**src/rtl/uart_pkg.sv**
```systemverilog
// Shared definitions for the framed UART transmitter.
//   SYNC_DEFAULT : default first byte of every frame
//   byte_t       : one FIFO byte
//   state_t      : frame FSM states (IDLE, SYNC, SEQ, DATA, CSUM, GAP)
package uart_pkg;

  localparam logic [7:0] SYNC_DEFAULT = 8'hA5;

  typedef logic [7:0] byte_t;

  typedef enum logic [2:0] {
    IDLE,
    SYNC,
    SEQ,
    DATA,
    CSUM,
    GAP
  } state_t;

endpackage

```
**src/rtl/uart_frame_tx_if.sv**
```systemverilog
// Write side of one UART TX FIFO.
//   tx_full : FIFO full flag (FIFO -> transmitter)
//   w_data  : byte to write (transmitter -> FIFO)
//   wr_uart : one-cycle write strobe (transmitter -> FIFO)
// The master modport is the frame transmitter; the slave modport is the FIFO.
interface uart_frame_tx_if;
  import uart_pkg::*;

  logic  tx_full;
  byte_t w_data;
  logic  wr_uart;

  modport master (input tx_full, output w_data, output wr_uart);
  modport slave  (output tx_full, input w_data, input wr_uart);

endinterface

```
**src/rtl/uart_period_tick.sv**
```systemverilog
// Free-running period counter producing a one-cycle tick.
//   clk, rst : clock and asynchronous active-high reset
//   en       : counter runs while high, is held at 0 while low
//   tick     : high in the cycle the count equals PERIOD_CYCLES-1
module uart_period_tick #(
  parameter int PERIOD_CYCLES = 1_000_000
) (
  input  logic clk,
  input  logic rst,
  input  logic en,
  output logic tick
);

  localparam int CW = $clog2(PERIOD_CYCLES);

  logic [CW-1:0] cnt_q, cnt_d;

  always_comb begin
    cnt_d = cnt_q;
    tick  = 1'b0;
    if (!en) begin
      cnt_d = '0;
    end else if (cnt_q == CW'(PERIOD_CYCLES - 1)) begin
      cnt_d = '0;
      tick  = 1'b1;
    end else begin
      cnt_d = cnt_q + 1'b1;
    end
  end

  always_ff @(posedge clk or posedge rst) begin
    if (rst) cnt_q <= '0;
    else     cnt_q <= cnt_d;
  end

endmodule

```
**src/rtl/uart_frame_tx.sv**
```systemverilog
// Framed transmitter feeding one UART TX FIFO.
// Emits SYNC, SEQ, NUM_BYTES payload bytes (byte 0 first), CSUM, where
// CSUM = SEQ xor all payload bytes. Frames start on force_send, a periodic
// tick, or (ON_CHANGE) a payload differing from the last frame sent.
//   clk, rst   : clock and asynchronous active-high reset
//   en         : enables the period counter and new triggers
//   payload    : NUM_BYTES*8 payload vector, byte k = payload[8k+7:8k]
//   force_send : single-cycle request for an immediate frame
//   fifo       : FIFO write port (tx_full in, w_data/wr_uart out)
//   busy       : frame in progress
//   seq        : sequence number of the next frame
//   dropped    : one-cycle pulse when a trigger finds one already queued
module uart_frame_tx
  import uart_pkg::*;
#(
  parameter int    NUM_BYTES     = 3,
  parameter byte_t SYNC_BYTE     = SYNC_DEFAULT,
  parameter int    PERIOD_CYCLES = 1_000_000,
  parameter int    ON_CHANGE     = 1
) (
  input  logic                   clk,
  input  logic                   rst,
  input  logic                   en,
  input  logic [NUM_BYTES*8-1:0] payload,
  input  logic                   force_send,
  uart_frame_tx_if.master        fifo,
  output logic                   busy,
  output byte_t                  seq,
  output logic                   dropped
);

  localparam int PW = NUM_BYTES * 8;
  localparam int IW = (NUM_BYTES > 1) ? $clog2(NUM_BYTES) : 1;

  state_t        state_q, state_d, next_q, next_d;
  logic [PW-1:0] snap_q, snap_d, last_q, last_d, ref_q, ref_d;
  logic [IW-1:0] idx_q, idx_d;
  byte_t         csum_q, csum_d, w_data_q, w_data_d, seq_q, seq_d;
  logic          wr_q, wr_d, busy_q, busy_d;
  logic          pending_q, pending_d, dropped_q, dropped_d;
  logic          tick, change_hit, trigger;
  byte_t         data_byte;

  uart_period_tick #(.PERIOD_CYCLES(PERIOD_CYCLES)) u_tick (
    .clk  (clk),
    .rst  (rst),
    .en   (en),
    .tick (tick)
  );

  assign data_byte = snap_q[{idx_q, 3'b000} +: 8];

  // While idle a change means "differs from the last frame sent". While busy
  // it is edge-like against ref_q so that every distinct mid-frame change
  // counts once, rather than the frozen snapshot re-triggering every cycle.
  assign change_hit = (ON_CHANGE != 0) &&
                      (busy_q ? (payload != ref_q) : (payload != last_q));
  assign trigger    = en && (force_send || tick || change_hit);

  always_comb begin
    state_d   = state_q;
    next_d    = next_q;
    snap_d    = snap_q;
    last_d    = last_q;
    ref_d     = ref_q;
    idx_d     = idx_q;
    csum_d    = csum_q;
    w_data_d  = w_data_q;
    seq_d     = seq_q;
    busy_d    = busy_q;
    pending_d = pending_q;
    wr_d      = 1'b0;
    dropped_d = 1'b0;

    // Triggers during a frame queue at most one follow-up frame.
    if (trigger && busy_q) begin
      dropped_d = pending_q;
      pending_d = 1'b1;
      ref_d     = payload;
    end

    case (state_q)
      IDLE: begin
        if (trigger || (en && pending_q)) begin
          snap_d    = payload;
          ref_d     = payload;
          pending_d = 1'b0;
          busy_d    = 1'b1;
          idx_d     = '0;
          state_d   = SYNC;
        end
      end
      SYNC: begin
        if (!fifo.tx_full) begin
          w_data_d = SYNC_BYTE;
          wr_d     = 1'b1;
          state_d  = GAP;
          next_d   = SEQ;
        end
      end
      SEQ: begin
        if (!fifo.tx_full) begin
          w_data_d = seq_q;
          csum_d   = seq_q;
          wr_d     = 1'b1;
          state_d  = GAP;
          next_d   = DATA;
        end
      end
      DATA: begin
        if (!fifo.tx_full) begin
          w_data_d = data_byte;
          csum_d   = csum_q ^ data_byte;
          wr_d     = 1'b1;
          state_d  = GAP;
          if (idx_q == IW'(NUM_BYTES - 1)) begin
            idx_d  = '0;
            next_d = CSUM;
          end else begin
            idx_d  = idx_q + 1'b1;
            next_d = DATA;
          end
        end
      end
      CSUM: begin
        if (!fifo.tx_full) begin
          w_data_d = csum_q;
          wr_d     = 1'b1;
          state_d  = GAP;
          next_d   = IDLE;
        end
      end
      GAP: begin
        // One idle cycle lets tx_full reflect the byte just written.
        state_d = next_q;
        if (next_q == IDLE) begin
          last_d = snap_q;
          seq_d  = seq_q + 8'd1;
          busy_d = 1'b0;
        end
      end
      default: state_d = IDLE;
    endcase
  end

  always_ff @(posedge clk or posedge rst) begin
    if (rst) begin
      state_q   <= IDLE;
      next_q    <= IDLE;
      snap_q    <= '0;
      last_q    <= '0;
      ref_q     <= '0;
      idx_q     <= '0;
      csum_q    <= '0;
      w_data_q  <= '0;
      seq_q     <= '0;
      wr_q      <= 1'b0;
      busy_q    <= 1'b0;
      pending_q <= 1'b0;
      dropped_q <= 1'b0;
    end else begin
      state_q   <= state_d;
      next_q    <= next_d;
      snap_q    <= snap_d;
      last_q    <= last_d;
      ref_q     <= ref_d;
      idx_q     <= idx_d;
      csum_q    <= csum_d;
      w_data_q  <= w_data_d;
      seq_q     <= seq_d;
      wr_q      <= wr_d;
      busy_q    <= busy_d;
      pending_q <= pending_d;
      dropped_q <= dropped_d;
    end
  end

  assign fifo.w_data  = w_data_q;
  assign fifo.wr_uart = wr_q;
  assign busy         = busy_q;
  assign seq          = seq_q;
  assign dropped      = dropped_q;

endmodule

```
**src/flat_wrapper.sv**
```systemverilog
// flat-port wrapper written by rule: the top's interface ports become plain ports
module uart_frame_tx_flat import uart_pkg::*;
#(
  parameter int    NUM_BYTES     = 3,
  parameter byte_t SYNC_BYTE     = SYNC_DEFAULT,
  parameter int    PERIOD_CYCLES = 1_000_000,
  parameter int    ON_CHANGE     = 1
)
  (clk, rst, en, payload, force_send, busy, seq, dropped, fifo_tx_full, fifo_w_data, fifo_wr_uart);
  uart_frame_tx_if fifo_i ();
  input  logic clk;
  input  logic rst;
  input  logic en;
  input  logic [NUM_BYTES*8-1:0] payload;
  input  logic force_send;
  output logic busy;
  output byte_t seq;
  output logic dropped;
  input wire logic [$bits(fifo_i.tx_full)-1:0] fifo_tx_full;
  output wire logic [$bits(fifo_i.w_data)-1:0] fifo_w_data;
  output wire logic [$bits(fifo_i.wr_uart)-1:0] fifo_wr_uart;
  assign fifo_i.tx_full = fifo_tx_full;
  assign fifo_w_data = fifo_i.w_data;
  assign fifo_wr_uart = fifo_i.wr_uart;
  uart_frame_tx #(.NUM_BYTES(NUM_BYTES), .SYNC_BYTE(SYNC_BYTE), .PERIOD_CYCLES(PERIOD_CYCLES), .ON_CHANGE(ON_CHANGE)) u_core (.clk(clk), .rst(rst), .en(en), .payload(payload), .force_send(force_send), .fifo(fifo_i), .busy(busy), .seq(seq), .dropped(dropped));
endmodule
```
**config.mk**
```make
export PLATFORM = asap7
export DESIGN_NAME = uart_frame_tx_flat
export DESIGN_NICKNAME = d
export VERILOG_FILES = /design/src/rtl/uart_pkg.sv /design/src/rtl/uart_frame_tx_if.sv /design/src/rtl/uart_period_tick.sv /design/src/rtl/uart_frame_tx.sv /design/src/flat_wrapper.sv
export SDC_FILE = /design/constraint.sdc
export NUM_CORES = 1
export LEC_CHECK = 0
export ABC_CLOCK_PERIOD_IN_PS = 490
export BUFFER_PORTS_ARGS = -buffer_cell BUFx4_ASAP7_75t_R
export CORE_MARGIN = 1
export CORE_UTILIZATION = 35
export CORNER = TC
export DETAILED_ROUTE_END_ITERATION = 10
export PLACE_DENSITY = 0.54
export REMOVE_ABC_BUFFERS = 1
export SLEW_MARGIN = 20
export SYNTH_ARGS = -nofsm -noshare
export SYNTH_HDL_FRONTEND = slang
export SYNTH_SLANG_ARGS = --single-unit
```
**constraint.sdc**
```tcl
# times in ps, capacitances in fF
create_clock -name clk -period 490 [get_ports clk]
set_clock_uncertainty 20 [all_clocks]
set_input_delay 24.5 -clock clk [delete_from_list [all_inputs] [get_ports clk]]
set_output_delay 24.5 -clock clk [all_outputs]
set_load 5 [all_outputs]
```
==> results of run 1 <==
[power by group through the flow]
stage	clock, W	sequential, W	combinational (W)
floorplan	0	0.000560	0.000630
global placement	0	0.000574	0.000765
detailed placement	0	0.000573	0.000768
CTS	0.000339	0.000567	0.000813
global route	0.000350	0.000576	0.000854
finish	0.000335	0.000566	0.000816
[sequential cells by signal, summed over array words and instances, names as in the netlist, 2 cells and up]
| register | flops |
|---|---|
| u_core.seq | 8 |
| u_core.fifo.w_data | 8 |
| u_core.last_q | 24 |
| u_core.idx_q | 2 |
| u_core.ref_q | 24 |
| u_core.state_q | 3 |
| u_core.u_tick.cnt_q | 20 |
| u_core.next_q | 3 |
| u_core.snap_q | 24 |
| u_core.csum_q | 8 |
[critical path: stages (launching register included)]
cell and delay [ps]:
DFFASRHQNx1 65, BUFx3 43, AND2x2 33, AO21x1 23, XOR2x2 33, AND4x1 33, AND4x1 38, AO31x2 31
BUFx3 42, OA211x2 42, AO21x1 17, BUFx2 18
[worst paths after layout]
check	end	cells after the start	slack (ps)	startpoint
hold / removal	u_core.ref_q[17]	5	3	payload[17]
max in group asynchronous	u_core.idx_q[1]	8	259	rst
min in group asynchronous	u_core.fifo.w_data[7]	6	18	rst
hold reg to reg	u_core.fifo.w_data[5]	1	36	u_core.fifo.w_data[5]
setup reg to reg	u_core.ref_q[5]	11	13	u_core.busy
setup / recovery	u_core.ref_q[5]	11	13	u_core.busy
[synth_stat cells]
| master | count | area (sq um) |
|---|---|---|
| DFFASRHQNx1 | 128 | 48.5 |
| INVx1 | 83 | 3.63 |
| AO21x1 | 72 | 6.30 |
| OA21x2 | 63 | 6.43 |
| OR3x1 | 48 | 4.20 |
| AND2x2 | 46 | 4.02 |
| NAND2x1 | 43 | 3.76 |
| BUFx2 | 40 | 2.92 |
| OA211x2 | 25 | 2.92 |
| AND3x1 | 23 | 2.01 |
| XOR2x2 | 23 | 3.69 |
| OAI21x1 | 13 | 1.52 |
| AO22x1 | 11 | 1.44 |
| NOR2x1 | 11 | 0.962 |
| AND4x1 | 10 | 1.02 |
| AOI22x1 | 10 | 1.46 |
| OR2x2 | 10 | 0.875 |
| OR4x1 | 7 | 0.714 |
| XNOR2x2 | 7 | 1.12 |
| AOI21x1 | 5 | 0.583 |
| AO32x1 | 4 | 0.467 |
| AO221x1 | 3 | 0.437 |
| OA22x2 | 3 | 0.437 |
| OR5x1 | 2 | 0.233 |
| AND2x4 | 1 | 0.146 |
| AO31x2 | 1 | 0.233 |
| INVx2 | 1 | 0.0583 |
| TIEHIx1 | 1 | 0.0437 |
[final cells by class]
type	count	area (sq um)
multi-input cells	441	45.0
fillers	1487	156
inverters	84	3.73
tie cells	128	5.60
repair buffers	163	13.9
clock inverters	9	0.846
well taps	124	3.62
clock buffers	23	4.51
flip-flops and latches	128	48.5
[per-stage QoR]
step	instances	cell area [sq um]	hold slack (ps)	TNS, ps
final	1100	126	3.23	0
after global routing	1100	126	0.493	0
after CTS	1090	125	0.0385	0
after detailed placement	965	112	37.0	0
after global placement	965	112	36.6	0
after floorplan	781	103	6.13	-3884
[repair_timing]
action	4_1_cts	5_1_grt
setup buffers	0	0
endpoints found under the hold margin	162	49
hold buffers	93	9
[cells by family (layout without fill, tap and decap cells)]
group,after synthesis,after routing,synth area share
DFF,128,128,0.484
AOI/OAI and AO/OA,210,210,0.222
other,1,128,0.000437
buffers and inverters,124,279,0.0659
xor gates and xnor gates,30,30,0.0480
and+or+nand+nor,201,201,0.179
[routing by layer]
layer  track usage  up-vias
M7               0        -
M6               0        0
M5          0.0203        0
M4          0.0180       45
M3           0.156      304
M2           0.189     4248
M1               -     2763
==> impl_results.md, run 1 <==
- Number of H-tree levels: 4
- Critical path peak fanout: 28
- Minimum setup slack in the final design: around 13 ps
- N_diodes: 0
- Root Driver: BUFx4
- Vias per cell: between 6 and 7
- Number of standard cells after synthesis: between 600 and 700
- Core utilization of the finished layout: 0.446
- HPWL reported at the end of detailed placement: around 1400 um
- Crit share post-route: 0.974
- Hold WC Path Type: in -> reg
- Final Wtd Congestion: 0.548
- Headroom to the max-slew limit: 0.483
- CTS tree: done
- Post-synthesis area per instance: roughly 0.14 sq um
- Post-route ant nets: 0
- Routed wl M3: around 1100 um
- Setup-violating endpoint count in the final report: 0
- I/O Pins: 48
- Sink count of the clock tree: about 130
- Unrepaired setup endpoints after global routing: false
- Total routing usage reported by global routing: 0.0783
- Status: finished, final reports clean
- Overflow left after global routing: 0
- Die outline area: 358 sq um
- Number of buffer cells added on primary ports: between 40 and 50
- Effective utilization at floorplan: 0.355
- Area grow syn2layout: 25.5%
- Overall power: between 0.0015 and 0.002 W
- Part of the power in the clock network: 0.195
- Sequential share of the synthesized area: 0.484
- Total routed wirelength: ~2200 um
- Critical Path RT: roughly 540 ps
- Largest buffer count on any clock path: 2
- Largest net degree at the start of global routing: 90
- Worst IR drop on VDD: 0.00414 V
- Post-CTS resize count: 0
- Unique masters post-synth: 28
- Violation count after the first detailed-route iteration: ~140
- Most frequent cells in the layout: DFFASRHQNx1, TIEHIx1, BUFx2
- Routed wire per std cell: a little over 2 um
- Routed via count: about 7400
- Flip-flop and latch count after synthesis: 128
- Later-pin clock latency in the skew report: about 86 ps
- Routed M4 length: ~140 um
- Power per cell area: roughly 14000 mW/mm^2
- Worst Tran Pin Value: about 170 ps
- Max-slew violation total from the final report: 0
- Nets: between 900 and 1000
- Share of total power consumed by net switching: 0.359
- Number of global-route vias before repair: between 6000 and 7000
- Nature of the critical path startpoint: flip-flop
- Category of the critical setup timing path: reg -> reg
- Clock buffers created by TritonCTS: 17
- Worst Path Arrival: roughly 520 ps
- NetSw: a little over 0.0006 W
- Row count: between 60 and 70
- Core Area: 282 sq um
- Fraction of layout instances using a drive strength above 1: 0.385
- Ys Warns: 1
- Total leakage power: between 80 and 90 nW
- Die span in y: 18.9 um
- Floorplan die width: roughly 19 um
- First-pass GRT wire length: 3530 um
- Max capacitance violation total: 0
- Proportion of power drawn by flip-flops and latches: 0.329
- Worst slack at placement: around 35 ps
- Cell area after technology mapping: about 100 sq um
- Highest attainable clock frequency: ~2100 MHz
- Proportion of power drawn by combinational gates: 0.475
- Final hold violation count: 0
- Minimum clock period after layout: between 400 and 500 ps
- Crit. End Element: flip-flop
- Wire length on M2: about 960 um
- Internal power of the cells: roughly 0.0011 W
- Router iterations before antenna repair: 4
- Post-route DRC violation count: 0
- Max layer used: M5
- Clk pin slew, worst setup/hold paths: 17 ps
(Power assumes the default switching activity.)
==> run 2: changes to the inputs <==
PLACE_DENSITY = 0.59   (was 0.54)
==> impl_results.md, run 2 (same netlist as run 1, synthesis figures left out) <==
- Final hold violation count: 0
- Clk pin slew, worst setup/hold paths: 16 ps
- Final Wtd Congestion: approximately 0.55
- Total leakage power: 87.0 nW
- Unrepaired setup endpoints after global routing: false
- Area grow syn2layout: 24.5%
- Total routing usage reported by global routing: 0.0752
- Effective utilization at floorplan: 0.355
- Post-route ant nets: 0
- Crit share post-route: 0.964
- Row count: between 60 and 70
- Clock buffers created by TritonCTS: 17
- NetSw: a little over 0.0006 W
- Critical Path RT: between 500 and 600 ps
- CTS tree: done
- R2r endpoint: u_core.ref_q[5]
- Sum of negative setup slack: 0 ps
- Proportion of power drawn by combinational gates: 0.485
- Proportion of power drawn by flip-flops and latches: 0.334
- Startpoint of the worst setup timing path: u_core.busy
- N_diodes: 0
- Minimum clock period after layout: approximately 470 ps
- Routed wl M3: approximately 1100 um
- Sink count of the clock tree: approximately 130
- HPWL reported at the end of detailed placement: roughly 1400 um
- Worst slack at placement: roughly 40 ps
- Vias per cell: ~6.7
- Die outline area: approximately 360 sq um
- Hold WC Path Type: in -> reg
- End of the worst hold path: u_core.ref_q[4]
- Part of the power in the clock network: 0.181
- Slowest stage cell, crit path: DFFASRHQNx1
- Crit. End Element: flip-flop
- Wire length on M2: 916 um
- Worst path cell trace: BUFx3, AND2x2, AO21x1, XOR2x2, AND4x1, AND4x1, AO31x2, BUFx6f, OA211x2, AO21x1, BUFx2
- Number of H-tree levels: 4
- Most frequent cells in the layout: DFFASRHQNx1, TIEHIx1, BUFx2
- Root Driver: BUFx4
- Floorplan die width: between 15 and 20 um
- Routed wire per std cell: ~2 um
- Post-route DRC violation count: 0
- Router iterations before antenna repair: 6
- Status: finished, final reports clean
- I/O Pins: 48
- Die span in y: 18.9 um
- Max-slew violation total from the final report: 0
- Worst IR drop on VDD: approximately 0.0040 V
- Number of global-route vias before repair: around 6600
- Highest attainable clock frequency: around 2100 MHz
- Fraction of layout instances using a drive strength above 1: 0.380
- Category of the critical setup timing path: reg -> reg
- Nature of the critical path startpoint: flip-flop
- Total routed wirelength: 2180 um
- Minimum setup slack in the final design: between 15 and 20 ps
- Core Area: roughly 280 sq um
- Overflow left after global routing: 0
- Number of buffers and inverters on the critical path: 3
- Depth of the worst register-to-register path: 11
- Post-CTS resize count: 0
- Worst Tran Pin Value: ~220 ps
- Core utilization of the finished layout: 0.442
- Max capacitance violation total: 0
- Cell Area, Placed: ~110 sq um
- Start point of the worst min-delay path: payload[4]
- Largest buffer count on any clock path: 2
- Routed M4 length: 165 um
- Worst Path Arrival: just over 500 ps
- Cell depth of the worst min-delay path: 5
- Number of fillers in the final layout: 1454
- Share of total power consumed by net switching: 0.370
- First-pass GRT wire length: approximately 3500 um
- Routed via count: 7304
- Internal power of the cells: 0.00106 W
- Worst reg-to-reg setup slack: between 15 and 20 ps
- Critical path peak fanout: 22
- Largest net degree at the start of global routing: 66
- Headroom to the max-slew limit: 0.301
- Power per cell area: ~13000 mW/mm^2
- Violation count after the first detailed-route iteration: 231
- Nets: 983
- Registers with the most flip-flops: u_core.last_q x24, u_core.ref_q x24, u_core.snap_q x24
- Number of buffer cells added on primary ports: 47
- Later-pin clock latency in the skew report: 85 ps
- Worst path top cell family by delay: compound AO/OA/AOI/OAI gates
- Maximum single-stage delay on the critical path: just under 70 ps
- Post-route standard cell area excluding fillers: approximately 120 sq um
- Setup-violating endpoint count in the final report: 0
- Launching point of the worst reg2reg path: u_core.busy
-- run 2: changes by cell type in the layout (fill, tap and decap cells not counted), moves of 2 or more --
cell,before,now
BUFx8,3,0
INVx3,1,4
BUFx10,19,17
CKINVDCx5p33,0,2
BUFx2,102,94
-- run 2: final cells by class --
class | count | area (sq um) | area share
clock buffers | 18 | 3.44 | 0.0276
clock inverters | 14 | 1.74 | 0.0139
inverters | 84 | 3.72 | 0.0298
multi-input cells | 441 | 45.0 | 0.361
flip-flops and latches | 128 | 48.5 | 0.389
well taps | 124 | 3.62 | 0.0290
tie cells | 128 | 5.60 | 0.0449
repair buffers | 154 | 13.0 | 0.105
-- run 2: metal layers --
layer	vias up	global-route usage	part of all wire
M1	2745	-	-
M2	4187	0.185	0.42
M3	343	0.150	0.49
M4	29	0.0197	0.076
M5	0	0.0134	0.013
M6	0	0	0
M7	-	0	0
-- run 2: how the worst max path moves through the flow --
stage                                          to  cells past startpoint  slack [ps]
final                             u_core.ref_q[5]                     11          18
after CTS                         u_core.ref_q[0]                     11          21
after global routing              u_core.ref_q[0]                     11           4
after detailed placement        u_core.snap_q[18]                     10          39
after global placement    u_core.u_tick.cnt_q[19]                      8          41
after floorplan                  u_core.snap_q[0]                      8         -98
-- run 2: repair_timing --
action | 4_1_cts | 5_1_grt
hold endpoints to repair | 138 | 8
setup buffers | 0 | 0
hold buffers | 85 | 8
endpoints found under the setup margin | 0 | 0
-- run 2: power groups by stage --
stage                     Clock (W)  Sequential, W  Combinational, W
after floorplan                   0       0.000560          0.000630
after global placement            0       0.000570          0.000766
after detailed placement          0       0.000569          0.000770
after CTS                  0.000308       0.000563          0.000813
after global routing       0.000319       0.000570          0.000855
final                      0.000304       0.000562          0.000815
-- run 2: tightest hold or removal path, stage by stage --
cell and delay [ps]:
BUFx2 15, BUFx4 25, BUFx2 20, AO21x1 20, BUFx2 17
-- run 2: metrics by stage --
stage	cells	hold slack, ps	power, W
after floorplan	781	6.13	0.00119
after global placement	966	36.6	0.00134
after detailed placement	966	37.1	0.00134
after CTS	1083	0.163	0.00168
after global routing	1091	0.0351	0.00174
final	1091	2.78	0.00168
